**config.mk**
```make
export PLATFORM = asap7
export DESIGN_NAME = ula_serial_12bits
export DESIGN_NICKNAME = d
export VERILOG_FILES = /design/src/rtl/ula_serial_12bits_pkg.sv /design/src/rtl/ula_serial_12bits_nibble.sv /design/src/rtl/ula_serial_12bits.sv
export SDC_FILE = /design/constraint.sdc
export NUM_CORES = 1
export LEC_CHECK = 0
export BUFFER_PORTS_ARGS = -buffer_cell BUFx3_ASAP7_75t_R
export CAP_MARGIN = 10
export CELL_PAD_IN_SITES_DETAIL_PLACEMENT = 0
export CELL_PAD_IN_SITES_GLOBAL_PLACEMENT = 1
export CORE_MARGIN = 2.5
export CORE_UTILIZATION = 41
export CORNER = BC
export CTS_BUF_LIST = BUFx16f_ASAP7_75t_R
export CTS_CLUSTER_SIZE = 24
export DETAILED_ROUTE_END_ITERATION = 6
export PLACE_DENSITY_LB_ADDON = 0.1
export SYNTH_ARGS = -nofsm -noshare
export SYNTH_HDL_FRONTEND = slang
export SYNTH_SLANG_ARGS = --single-unit
```
**constraint.sdc**
```tcl
# times in ps, capacitances in fF
create_clock -name clk -period 310 [get_ports clk]
set_input_delay 31 -clock clk [delete_from_list [all_inputs] [get_ports clk]]
set_output_delay 31 -clock clk [all_outputs]
set_load 5 [all_outputs]
```
**src/rtl/ula_serial_12bits_pkg.sv**
```systemverilog
// ---------------------------------------------------------------------------
// ula_serial_12bits_pkg
// Shared definitions for the nibble-serial ULA:
//   - NIBBLE_W     : width of the reused ULA slice
//   - OP_*         : seletor opcodes
//   - state_t      : sequencing FSM states
// ---------------------------------------------------------------------------
package ula_serial_12bits_pkg;

    localparam int unsigned NIBBLE_W = 4;

    localparam logic [2:0] OP_ADD   = 3'b000;
    localparam logic [2:0] OP_SUB   = 3'b001;
    localparam logic [2:0] OP_AND   = 3'b010;
    localparam logic [2:0] OP_OR    = 3'b011;
    localparam logic [2:0] OP_XOR   = 3'b100;
    localparam logic [2:0] OP_NOTA  = 3'b101;
    localparam logic [2:0] OP_PASSA = 3'b110;
    localparam logic [2:0] OP_PASSB = 3'b111;

    typedef enum logic {
        IDLE = 1'b0,
        CALC = 1'b1
    } state_t;

endpackage

```
**src/rtl/ula_serial_12bits_nibble.sv**
```systemverilog
// ---------------------------------------------------------------------------
// ula_nibble
// Combinational 4-bit ULA slice reused once per nibble by ula_serial_12bits.
// Ports:
//   a, b     : operand nibbles
//   cin      : carry into this nibble
//   seletor  : operation select (OP_* in the package)
//   y        : result nibble
//   cout     : nibble carry-out (ADD/SUB only, otherwise 0)
// ---------------------------------------------------------------------------
module ula_nibble
    import ula_serial_12bits_pkg::*;
(
    input  logic [NIBBLE_W-1:0] a,
    input  logic [NIBBLE_W-1:0] b,
    input  logic                cin,
    input  logic [2:0]          seletor,
    output logic [NIBBLE_W-1:0] y,
    output logic                cout
);

    logic [NIBBLE_W:0] sum;

    always_comb begin
        sum  = '0;
        y    = '0;
        cout = 1'b0;
        case (seletor)
            OP_ADD: begin
                sum  = {1'b0, a} + {1'b0, b} + {{NIBBLE_W{1'b0}}, cin};
                y    = sum[NIBBLE_W-1:0];
                cout = sum[NIBBLE_W];
            end
            OP_SUB: begin
                sum  = {1'b0, a} + {1'b0, ~b} + {{NIBBLE_W{1'b0}}, cin};
                y    = sum[NIBBLE_W-1:0];
                cout = sum[NIBBLE_W];
            end
            OP_AND:   y = a & b;
            OP_OR:    y = a | b;
            OP_XOR:   y = a ^ b;
            OP_NOTA:  y = ~a;
            OP_PASSA: y = a;
            OP_PASSB: y = b;
            default:  y = '0;
        endcase
    end

endmodule

```
**src/rtl/ula_serial_12bits.sv**
```systemverilog
// ---------------------------------------------------------------------------
// ula_serial_12bits
// Nibble-serial W-bit ULA (W = 4*NIBBLES). One shared 4-bit slice processes
// one nibble per clock, carrying between nibbles through a register.
// Ports:
//   clk, rst   : clock, synchronous active-high reset
//   start      : request; accepted when idle or on the final-nibble edge
//   A, B       : operands (latched at accept)
//   carry_in   : initial carry (latched at accept)
//   seletor    : operation (latched at accept)
//   resultado  : result register, valid from done until next accept
//   carry_out  : carry out of the last nibble
//   busy       : operation in progress
//   done       : one-cycle pulse, resultado/carry_out valid
// ---------------------------------------------------------------------------
module ula_serial_12bits
    import ula_serial_12bits_pkg::*;
#(
    parameter int unsigned NIBBLES = 3
) (
    input  logic                        clk,
    input  logic                        rst,
    input  logic                        start,
    input  logic [NIBBLE_W*NIBBLES-1:0] A,
    input  logic [NIBBLE_W*NIBBLES-1:0] B,
    input  logic                        carry_in,
    input  logic [2:0]                  seletor,
    output logic [NIBBLE_W*NIBBLES-1:0] resultado,
    output logic                        carry_out,
    output logic                        busy,
    output logic                        done
);

    localparam int unsigned W  = NIBBLE_W * NIBBLES;
    localparam int unsigned CW = (NIBBLES > 1) ? $clog2(NIBBLES) : 1;

    state_t         state, state_next;
    logic [CW-1:0]  cnt;
    logic           carry_reg;
    logic [W-1:0]   a_reg, b_reg;
    logic [2:0]     sel_reg;

    logic [NIBBLE_W-1:0] a_nib, b_nib, y_nib;
    logic                cout_nib;
    logic                last_nib;
    logic                accept;

    assign last_nib = (cnt == CW'(NIBBLES - 1));

    // Accepting on the final-nibble edge lets a held start sustain one
    // operation per NIBBLES cycles; start on the other CALC edges is ignored.
    assign accept = start && ((state == IDLE) || last_nib);

    always_comb begin
        a_nib = '0;
        b_nib = '0;
        for (int unsigned i = 0; i < NIBBLES; i++) begin
            if (cnt == CW'(i)) begin
                a_nib = a_reg[i*NIBBLE_W +: NIBBLE_W];
                b_nib = b_reg[i*NIBBLE_W +: NIBBLE_W];
            end
        end
    end

    ula_nibble u_nibble (
        .a       (a_nib),
        .b       (b_nib),
        .cin     (carry_reg),
        .seletor (sel_reg),
        .y       (y_nib),
        .cout    (cout_nib)
    );

    always_ff @(posedge clk) begin
        if (rst) state <= IDLE;
        else     state <= state_next;
    end

    always_comb begin
        state_next = state;
        case (state)
            IDLE:    if (accept) state_next = CALC;
            CALC:    if (last_nib && !accept) state_next = IDLE;
            default: state_next = IDLE;
        endcase
    end

    always_ff @(posedge clk) begin
        if (rst) begin
            cnt       <= '0;
            carry_reg <= 1'b0;
            a_reg     <= '0;
            b_reg     <= '0;
            sel_reg   <= '0;
            resultado <= '0;
            carry_out <= 1'b0;
            done      <= 1'b0;
        end else begin
            done <= 1'b0;
            if (state == CALC) begin
                for (int unsigned i = 0; i < NIBBLES; i++) begin
                    if (cnt == CW'(i))
                        resultado[i*NIBBLE_W +: NIBBLE_W] <= y_nib;
                end
                carry_reg <= cout_nib;
                cnt       <= cnt + CW'(1);
                if (last_nib) begin
                    carry_out <= cout_nib;
                    done      <= 1'b1;
                end
            end
            // Later in the block so a new accept overrides the carry/counter
            // updates of the nibble just finished.
            if (accept) begin
                a_reg     <= A;
                b_reg     <= B;
                sel_reg   <= seletor;
                carry_reg <= carry_in;
                cnt       <= '0;
            end
        end
    end

    assign busy = (state == CALC);

endmodule
```
==> key figures, run 1 <==
Status
  • Status: finished, violations left
  • Violations in the final reports: setup timing

Global route
  • Overflow after GRT: 0
  • First-pass GRT wire length: 1391 um
  • Number of global-route vias before repair: 2716
  • Overall fraction of global-route tracks in use: 4.919%
  • Maximum number of pins on one net before global-route repair: 41

Pwr
  • Largest vdd supply drop: 5.266 mV
  • Relative contribution of combinational cells to total power: 29.3%
  • Clock share of power: 34.9%
  • Switching share of total power: 29.68%
  • Int Pwr: 0.4977 mW
  • Power Density: 14990 nW/um^2
  • Sequential share of power: 35.7%
  • Static leakage: 31.10 nW
  • Net switching power: 0.2100 mW

Finish
  • Finished Cell Area: 47.21 sq um
  • Total of fill cells in the finished design: 500
  • Non-filler instance count after layout: 435
  • Inserted Diodes: 0
  • Layout overhead on the synthesized area: 19.93%
  • Most frequent cells in the layout: 62 x BUFx3, 44 x DFFHQNx1, 41 x INVx1
  • Share of final-layout standard cells stronger than drive strength 1: 42.47%
  • Final Net Count: 400
  • Multi-input logic area: 22.39 sq um
  • Most common cell after layout, fill and taps aside: BUFx3
  • Reg area: 13.14 sq um

Critical path
  • Worst Setup SP: cnt[1]
  • Master of the slowest instance on the critical path: DFFHQNx2
  • Crit path arrival time: 341 ps
  • Top fanout value on the critical path: 3
  • Worst Reg2Reg Path Length in Cells: 14
  • Critical Path End Type: flop
  • Longest individual stage delay on the worst path: 46 ps
  • Worst setup slack for register-to-register paths: -4 ps
  • Capture point of the worst reg-to-reg path: resultado[7]
  • CP required: 337 ps
  • Startpoint of the most critical register-to-register path: cnt[1]
  • WS Path Type: flop to flop
  • Cell breakdown of the critical path: BUFx6f -> NAND2x1 -> OA211x2 -> AO21x2 -> INVx2 -> FAx1 -> MAJx2 -> MAJx2 -> FAx1 -> AOI21x1 -> AOI221x1 -> AO221x1 -> OR3x1 -> OA21x2
  • Crit start category: flop
  • Timing endpoint of the critical path: resultado[7]

Clock network
  • Later-pin clock latency in the skew report: 34 ps
  • Num CTS Buffers: 5
  • Clock-pin slew on the worst setup and hold paths: 12 ps
  • Count of clock tree sinks: 45
  • H-tree Lvls: 2
  • Max Root-Sink Buffers: 2
  • CTS tree: done
  • Clock Tree Root: BUFx16f

Drt
  • Wire per inst: 2.034 um
  • Routed wire length: 885 um
  • DRT Pass-1 Iters: 4
  • DRC: 0
  • First DRT Iteration DRCs: 166
  • Number of vias per cell after detailed routing: 6.766
  • Routed via count: 2943
  • Number of nets with antenna violations after detailed routing: 0

Timing
  • Fmax: 3180 MHz
  • Crit path time final: 314.5 ps
  • Worst setup margin: -4.481 ps
  • Final cycle utilization of the critical path: 101.4%
  • Final number of hold-violating endpoints: 0
  • Worst clock skew: 3.823 ps
  • Final-layout worst hold slack: 10.93 ps
  • Total Negative Setup Slacks: -11.72 ps
  • RSZ-0062 raised after global routing: true
  • Final-report max-slew violation count: 0
  • Tightest Pin Transition: 153.2 ps
  • Number of setup violations in the final report: 3
  • Slew margin rel.: 52.13%

Die
  • Total Die Area: 219.0 sq um
  • Total I/O pin count: 46
  • Horizontal die dimension: 14.80 um
  • Die Ht: 14.80 um
  • Std cell rows: 35
  • Starting utilization of the core area: 42.86%
  • Placeable core region: 91.85 sq um

Placement
  • PortBufs: 45
  • Global placement routability congestion: 0.5643
  • Cell area reported after detailed placement: 45.01 sq um
  • # placed instances: 424
  • Post-detail-place hpwl: 688.9 um

Synth
  • Sequential element share of the synthesized area: 33.33%
  • Mapped Avg Cell Area: 0.1258 sq um
  • Async S/R FF share, synth: 0%
  • Most used DFF post-synth: DFFHQNx1
  • Cell types with the largest area share after synthesis: DFFHQNx1 33%, OA211x2 12%, AO21x1 5.8%
  • Cells after synthesis: 313
  • Cell type with the highest aggregate area in the netlist: DFFHQNx1
  • Post-synthesis sequential element count: 45
  • Unique cell type count in the Yosys netlist: 39
  • Warnings from Yosys: 1
  • Top-area cell type share of the netlist area: 33.33%
  • Syn Nets: 349
  • Cell area after technology mapping: 39.37 sq um

Hold path
  • Type of the worst min-delay path: primary input to flop

Flow run
  • Number of maximum-capacitance constraint violations: 0
## critical path, delay by kind of cell (launching register included)
family	cells	cell delay [ps]
and+or+nand+nor	2	29
DFF	1	46
adders and majority gates	4	95
buffers and inverters	2	23
AOI/OAI and AO/OA	6	114
## synthesized netlist by cell type (3+ instances only)
master	count
DFFHQNx1	45
INVx1	43
OA211x2	39
AO21x1	26
NAND2x1	26
BUFx2	15
OR3x1	15
AND2x2	14
AND3x1	13
AOI211x1	10
OA21x2	10
AOI21x1	6
FAx1	5
NOR2x1	5
AND4x1	4
AO221x1	3
BUFx3	3
OR2x2	3
## power by group through the flow
stage | clock network, mW | registers, mW | logic, mW
4_1_cts | 0.249 | 0.254 | 0.207
2_1_floorplan | 0 | 0.255 | 0.172
6_report | 0.247 | 0.253 | 0.207
5_1_grt | 0.256 | 0.254 | 0.218
3_3_place_gp | 0 | 0.259 | 0.205
3_5_place_dp | 0 | 0.259 | 0.205
## metal layers
layer | GRT usage, % | share of wire (%) | wire length [um] | vias up
M7 | 0 | 0 | 0 | -
M3 | 9.387 | 46 | 404 | 138
M6 | 0 | 0 | 0 | 0
M5 | 1.510 | 4.0 | 35 | 0
M4 | 2.269 | 9.7 | 86 | 30
M1 | - | - | - | 1190
M2 | 10.79 | 41 | 359 | 1585
## logic make-up after synthesis
group | Yosys count | synth area share (%)
XOR/XNOR | 2 | 0.8148
adder cells (fa/ha/maj) | 7 | 3.259
flip-flops | 45 | 33.33
AO/OA/AOI/OAI | 107 | 32.48
buffers and inverters | 65 | 9.778
AND/OR/NAND/NOR | 87 | 20.33
## how the worst min path moves through the flow
stage	startpoint	end	slack, ps	cells after the start
detailed placement	resultado[2]	resultado[2]	45	2
CTS	rst	busy	12	2
floorplan	start	busy	36	2
finish	rst	busy	11	2
global placement	resultado[2]	resultado[2]	45	2
global route	rst	busy	13	2
## layout make-up
cell class,count,share of cell area [%]
multi-input combinational,203,47.44
sequential,45,27.83
timing repair buffer,65,12.35
tap,70,4.324
inverter,44,4.169
clock buffer,5,3.397
clock inverter,3,0.4941
## per-stage QoR
stage	util, %	total power, mW	worst slack, ps
floorplan	-	0.4273	-15.35
global placement	49.00	0.4642	-0.5106
detailed placement	49.00	0.4640	-4.829
CTS	51.10	0.7099	-7.197
global route	51.40	0.7275	-14.86
finish	51.40	0.7078	-4.481
## repair_timing
item / in CTS / in global routing
setup buffers: 1 / 2
gates resized for setup: 0 / 2
setup endpoints to repair: 3 / 4
pin swaps: 1 / 7
hold buffers: 0 / 0
No activity file was read; power rests on OpenSTA's default activity.
==> run 2, diff against run 1 <==
--- a/config.mk
+++ b/config.mk
@@ -10,7 +10,7 @@
 export CELL_PAD_IN_SITES_DETAIL_PLACEMENT = 0
 export CELL_PAD_IN_SITES_GLOBAL_PLACEMENT = 1
 export CORE_MARGIN = 2.5
-export CORE_UTILIZATION = 41
+export CORE_UTILIZATION = 45
 export CORNER = BC
 export CTS_BUF_LIST = BUFx16f_ASAP7_75t_R
 export CTS_CLUSTER_SIZE = 24
==> constraint.sdc (replaced) <==
# times in ps, capacitances in fF
create_clock -name clk -period 320 [get_ports clk]
set_input_delay 64 -clock clk [delete_from_list [all_inputs] [get_ports clk]]
set_output_delay 64 -clock clk [all_outputs]
set_load 5 [all_outputs]
==> run 2 against run 1 <==
Against the previous run: sequential share of layout area up 0.16 points; sequential power down 3%; the flow now finishes without violations; first-iteration DRC count down 25%; clock-buffer cell count unchanged; critical path depth unchanged; worst setup slack better by 8.2 ps; combinational power down 2%; wire length down 0.68%; worst hold slack better by 35 ps.
==> key figures, run 2 (synthesis results as in run 1) <==
Die
  • Std cell rows: 33
  • Horizontal die dimension: 14.35 um
  • Total I/O pin count: 46
  • Placeable core region: 82.76 sq um
  • Starting utilization of the core area: 47.57%
  • Die Ht: 14.35 um
  • Total Die Area: 206.0 sq um

Timing
  • Final-report max-slew violation count: 0
  • RSZ-0062 raised after global routing: true
  • Fmax: 3161 MHz
  • Slew margin rel.: 50.80%
  • Crit path time final: 316.3 ps
  • Worst setup margin: 3.682 ps
  • Final cycle utilization of the critical path: 98.85%
  • Final number of hold-violating endpoints: 0
  • Number of setup violations in the final report: 0
  • Tightest Pin Transition: 157.5 ps
  • Final-layout worst hold slack: 45.47 ps
  • Worst clock skew: 2.502 ps

Flow run
  • Number of maximum-capacitance constraint violations: 0

Global route
  • Number of global-route vias before repair: 2637
  • Overflow after GRT: 0
  • Overall fraction of global-route tracks in use: 5.039%
  • First-pass GRT wire length: 1372 um
  • Maximum number of pins on one net before global-route repair: 41

Placement
  • # placed instances: 416
  • PortBufs: 45
  • Worst-case setup slack after placement: -0.9336 ps
  • Post-detail-place hpwl: 691.4 um
  • Global placement routability congestion: 0.5797

Clock network
  • Clock-pin slew on the worst setup and hold paths: 9 ps
  • Clock Tree Root: BUFx16f
  • Num CTS Buffers: 5
  • CTS tree: done
  • Count of clock tree sinks: 45
  • Post-CTS Hold Buffers: 0
  • H-tree Lvls: 2
  • Max Root-Sink Buffers: 2
  • Later-pin clock latency in the skew report: 33 ps

Critical path
  • CP required: 347 ps
  • Longest individual stage delay on the worst path: 46 ps
  • Crit start category: flop
  • Master of the slowest instance on the critical path: DFFHQNx2
  • Cell breakdown of the critical path: BUFx3 -> NAND2x1 -> OA211x2 -> AO21x2 -> INVx2 -> FAx1 -> MAJx2 -> MAJx2 -> FAx1 -> AOI21x1 -> AOI221x1 -> AO221x1 -> OR3x1 -> OA21x2
  • Critical Path End Type: flop
  • Worst setup slack for register-to-register paths: 4 ps
  • Number of buffer and inverter stages on the critical path: 2
  • Top delay family on crit path: compound AO/OA/AOI/OAI gates
  • Crit path arrival time: 343 ps
  • WS Path Type: flop to flop
  • Top fanout value on the critical path: 4

Drt
  • Number of vias per cell after detailed routing: 6.828
  • DRC: 0
  • DRT Pass-1 Iters: 3
  • Routed via count: 2936
  • Number of nets with antenna violations after detailed routing: 0
  • Routed length on M2: 341 um
  • M4 wire len: 86 um
  • WL M3: 412 um
  • First DRT Iteration DRCs: 125
  • Routed wire length: 879 um
  • Wire per inst: 2.044 um

Finish
  • Inserted Diodes: 0
  • Reg area: 13.14 sq um
  • Layout overhead on the synthesized area: 19.22%
  • Most frequent cells in the layout: 64 x BUFx3, 44 x DFFHQNx1, 42 x INVx1
  • Non-filler instance count after layout: 430
  • Final Net Count: 400
  • Multi-input logic area: 22.41 sq um
  • Total of fill cells in the finished design: 484
  • Share of final-layout standard cells stronger than drive strength 1: 42.31%
  • Most common cell after layout, fill and taps aside: BUFx3

Pwr
  • Static leakage: 31.05 nW
  • Largest vdd supply drop: 3.977 mV
  • Power Density: 14460 nW/um^2

Status
  • Status: completed

Hold path
  • Type of the worst min-delay path: flop to flop
==> run 2: timing repair <==
action | in CTS | in global routing
pin swaps | 1 | 6
setup buffers | 0 | 7
setup endpoints to repair | 3 | 3
gates cloned | 0 | 0
resized for setup | 1 | 1
==> run 2: final cells by class <==
| cell class | count | area share (%) |
|---|---|---|
| clock buffers | 5 | 3.417 |
| inverters | 44 | 4.194 |
| multi-input cells | 203 | 47.75 |
| well taps | 66 | 4.101 |
| flip-flops and latches | 45 | 27.99 |
| repair buffers | 65 | 12.24 |
| clock inverters | 2 | 0.3107 |
==> run 2: layer usage <==
metal | GRT usage (%) | part of all wire [%] | vias up
M1 | - | - | 1189
M3 | 9.479 | 47 | 160
M2 | 11.07 | 39 | 1549
M7 | 0 | 0 | -
M5 | 1.710 | 4.4 | 0
M6 | 0 | 0 | 0
M4 | 2.302 | 9.8 | 38
==> run 2: per-stage QoR <==
step	power, mW	utilization [%]	TNS (ps)	cell area (sq um)
after global routing	0.6980	56.71	-16.34	46.93
after floorplan	0.4139	-	-14.76	39.41
final	0.6785	56.71	0	46.93
after detailed placement	0.4479	53.82	-1.134	44.54
after CTS	0.6773	55.95	0	46.31
after global placement	0.4472	53.82	0	44.54
==> run 2: worst register-to-register path, delay by kind of cell (launching register included) <==
family                     cells  stage delay, ps
and+or+nand+nor                2              29
buffers and inverters          2              26
AOI/OAI and AO/OA              6             115
DFF                            1              46
adders and majority gates      4              96
==> run 2: final timing paths <==
check / startpoint / end / cells past startpoint
worst max-delay path: cnt[1] / resultado[11] / 14
worst max register to register: cnt[1] / resultado[11] / 14
worst min-delay path: resultado[10] / resultado[10] / 2
worst min register to register: resultado[10] / resultado[10] / 2
==> run 2: power breakdown <==
group	internal [mW]	switching, mW
clock network	0.145	0.0852
logic	0.103	0.0993
registers	0.233	0.0127
==> run 3, diff against run 2 <==
--- a/config.mk
+++ b/config.mk
@@ -15,7 +15,9 @@
 export CTS_BUF_LIST = BUFx16f_ASAP7_75t_R
 export CTS_CLUSTER_SIZE = 24
 export DETAILED_ROUTE_END_ITERATION = 6
+export HOLD_SLACK_MARGIN = 2.0
 export PLACE_DENSITY_LB_ADDON = 0.1
+export SETUP_SLACK_MARGIN = 50.0
 export SYNTH_ARGS = -nofsm -noshare
 export SYNTH_HDL_FRONTEND = slang
 export SYNTH_SLANG_ARGS = --single-unit
==> run 3 against run 2 <==
Against the previous run: wire length is 0.46% lower; first-iteration DRC count shrank 13%; maximum frequency up 0.60%; largest power group is now the clock network.
==> key figures, run 3 (synthesis results as in run 1) <==
Status
  • Status: completed

Finish
  • Finished Cell Area: 47.75 sq um
  • Share of final-layout standard cells stronger than drive strength 1: 43.75%
  • Layout overhead on the synthesized area: 21.30%
  • Core occupancy in the finished layout: 57.70%
  • Most frequent cells in the layout: 65 x BUFx3, 44 x DFFHQNx1, 40 x INVx1
  • Inserted Diodes: 0
  • Most common cell after layout, fill and taps aside: BUFx3
  • Final Net Count: 403

Critical path
  • Master of the slowest instance on the critical path: DFFHQNx2
  • Crit path arrival time: 342 ps
  • Crit start category: flop
  • Cell breakdown of the critical path: BUFx4f -> AND2x4 -> AO21x1 -> OAI22x1 -> FAx1 -> MAJx2 -> MAJx2 -> FAx1 -> AOI21x1 -> AOI221x1 -> AO221x1 -> OR3x1 -> OA21x2
  • WS Path Type: flop to flop
  • CP required: 348 ps
  • Top fanout value on the critical path: 5
  • Critical Path End Type: flop
  • Longest individual stage delay on the worst path: 45 ps
  • Worst Setup SP: cnt[1]
  • Startpoint of the most critical register-to-register path: cnt[1]

Placement
  • Global placement routability congestion: 0.5946
  • Worst-case setup slack after placement: -6.446 ps
  • Post-detail-place hpwl: 684.6 um
  • PortBufs: 45
  • Cell area reported after detailed placement: 44.79 sq um

Global route
  • Maximum number of pins on one net before global-route repair: 37
  • Overflow after GRT: 0
  • Overall fraction of global-route tracks in use: 5.090%
  • First-pass GRT wire length: 1388 um
  • Number of global-route vias before repair: 2682

Drt
  • Routed via count: 2945
  • Wire per inst: 2.016 um
  • DRC: 0
  • DRT Pass-1 Iters: 3
  • WL M3: 407 um
  • M4 wire len: 74 um
  • First DRT Iteration DRCs: 109
  • Number of vias per cell after detailed routing: 6.786
  • Routed wire length: 875 um
  • Routed length on M2: 358 um
  • Number of nets with antenna violations after detailed routing: 0

Timing
  • Number of setup violations in the final report: 0
  • Final number of hold-violating endpoints: 0
  • Worst clock skew: 3.092 ps
  • Fmax: 3180 MHz
  • Final-layout worst hold slack: 44.82 ps
  • Final cycle utilization of the critical path: 98.26%
  • Crit path time final: 314.4 ps
  • RSZ-0062 raised after global routing: true
  • Tightest Pin Transition: 154.8 ps
  • Worst setup margin: 5.557 ps
  • Slew margin rel.: 51.62%
  • Final-report max-slew violation count: 0

Pwr
  • Switching share of total power: 29.01%
  • Sequential share of power: 34.1%
  • Power Density: 15180 nW/um^2
  • Clock share of power: 37.7%
  • Int Pwr: 0.5145 mW
  • Largest vdd supply drop: 5.173 mV
  • Total power after layout: 0.7248 mW
  • Net switching power: 0.2103 mW
  • Static leakage: 31.95 nW
  • Relative contribution of combinational cells to total power: 28.2%

Clock network
  • Clock-pin slew on the worst setup and hold paths: 11 ps
  • Max Root-Sink Buffers: 2
  • Clock Tree Root: BUFx16f
  • H-tree Lvls: 2
  • CTS tree: done
  • Post-CTS Hold Buffers: 0
  • Num CTS Buffers: 5
  • Later-pin clock latency in the skew report: 34 ps
  • Count of clock tree sinks: 45

Die
  • Starting utilization of the core area: 47.57%
  • Horizontal die dimension: 14.35 um
  • Std cell rows: 33
  • Die Ht: 14.35 um
  • Total I/O pin count: 46
  • Total Die Area: 206.0 sq um
  • Placeable core region: 82.76 sq um

Hold path
  • Hold path start: rst
  • Type of the worst min-delay path: primary input to flop

Flow run
  • Number of maximum-capacitance constraint violations: 0
## run 3: cell count changes in the layout (fill, tap and decap cells not counted), sizes merged
cell  before  now
BUF       70   74
## run 3: what timing repair did
| action | 4_1_cts | 5_1_grt |
|---|---|---|
| setup buffers | 7 | 1 |
| endpoints found under the setup margin | 13 | 14 |
| resized for setup | 4 | 0 |
| pin swaps | 11 | 3 |
| endpoints found under the hold margin | 0 | 0 |
## run 3: layout make-up
cell class	instances	area, sq um
Fill cell	456	35.01
Clock inverter	2	0.2187
Inverter	44	1.983
Timing Repair Buffer	68	6.094
Multi-Input combinational cell	203	22.47
Tap cell	66	1.925
Sequential cell	45	13.14
Clock buffer	6	1.925
## run 3: path summary, 6_finish.rpt
path	to	slack, ps	depth (start not counted)
setup / recovery	resultado[11]	6	13
hold / removal	busy	45	2
setup reg to reg	resultado[11]	6	13
hold reg to reg	resultado[2]	46	2
## run 3: worst max-delay path, delay by kind of cell (launching register included)
family          cells  cell delay, ps
fa+ha+maj           4             102
compound gates      6             102
flops               1              45
simple gates        2              38
buf+inv             1              19
## run 3: metal layers
layer	track usage [%]	share of wire (%)	vias to the layer above
M1	-	-	1197
M2	11.17	41	1585
M3	9.722	47	134
M4	2.265	8.5	29
M5	1.594	3.9	0
M6	0	0	0
M7	0	0	-
## run 3: metrics by stage
| step | setup TNS, ps | std cells |
|---|---|---|
| 6_report | 0 | 434 |
| 3_3_place_gp | -3.599 | 418 |
| 2_1_floorplan | -14.48 | 313 |
| 3_5_place_dp | -18.19 | 418 |
| 4_1_cts | 0 | 433 |
| 5_1_grt | -8.738 | 434 |
## run 3: power groups by stage
stage	Combinational [mW]	Sequential [mW]	Clock, mW
floorplan	0.168	0.247	0
global placement	0.196	0.253	0
detailed placement	0.196	0.253	0
CTS	0.204	0.247	0.275
global route	0.214	0.247	0.281
finish	0.204	0.247	0.273
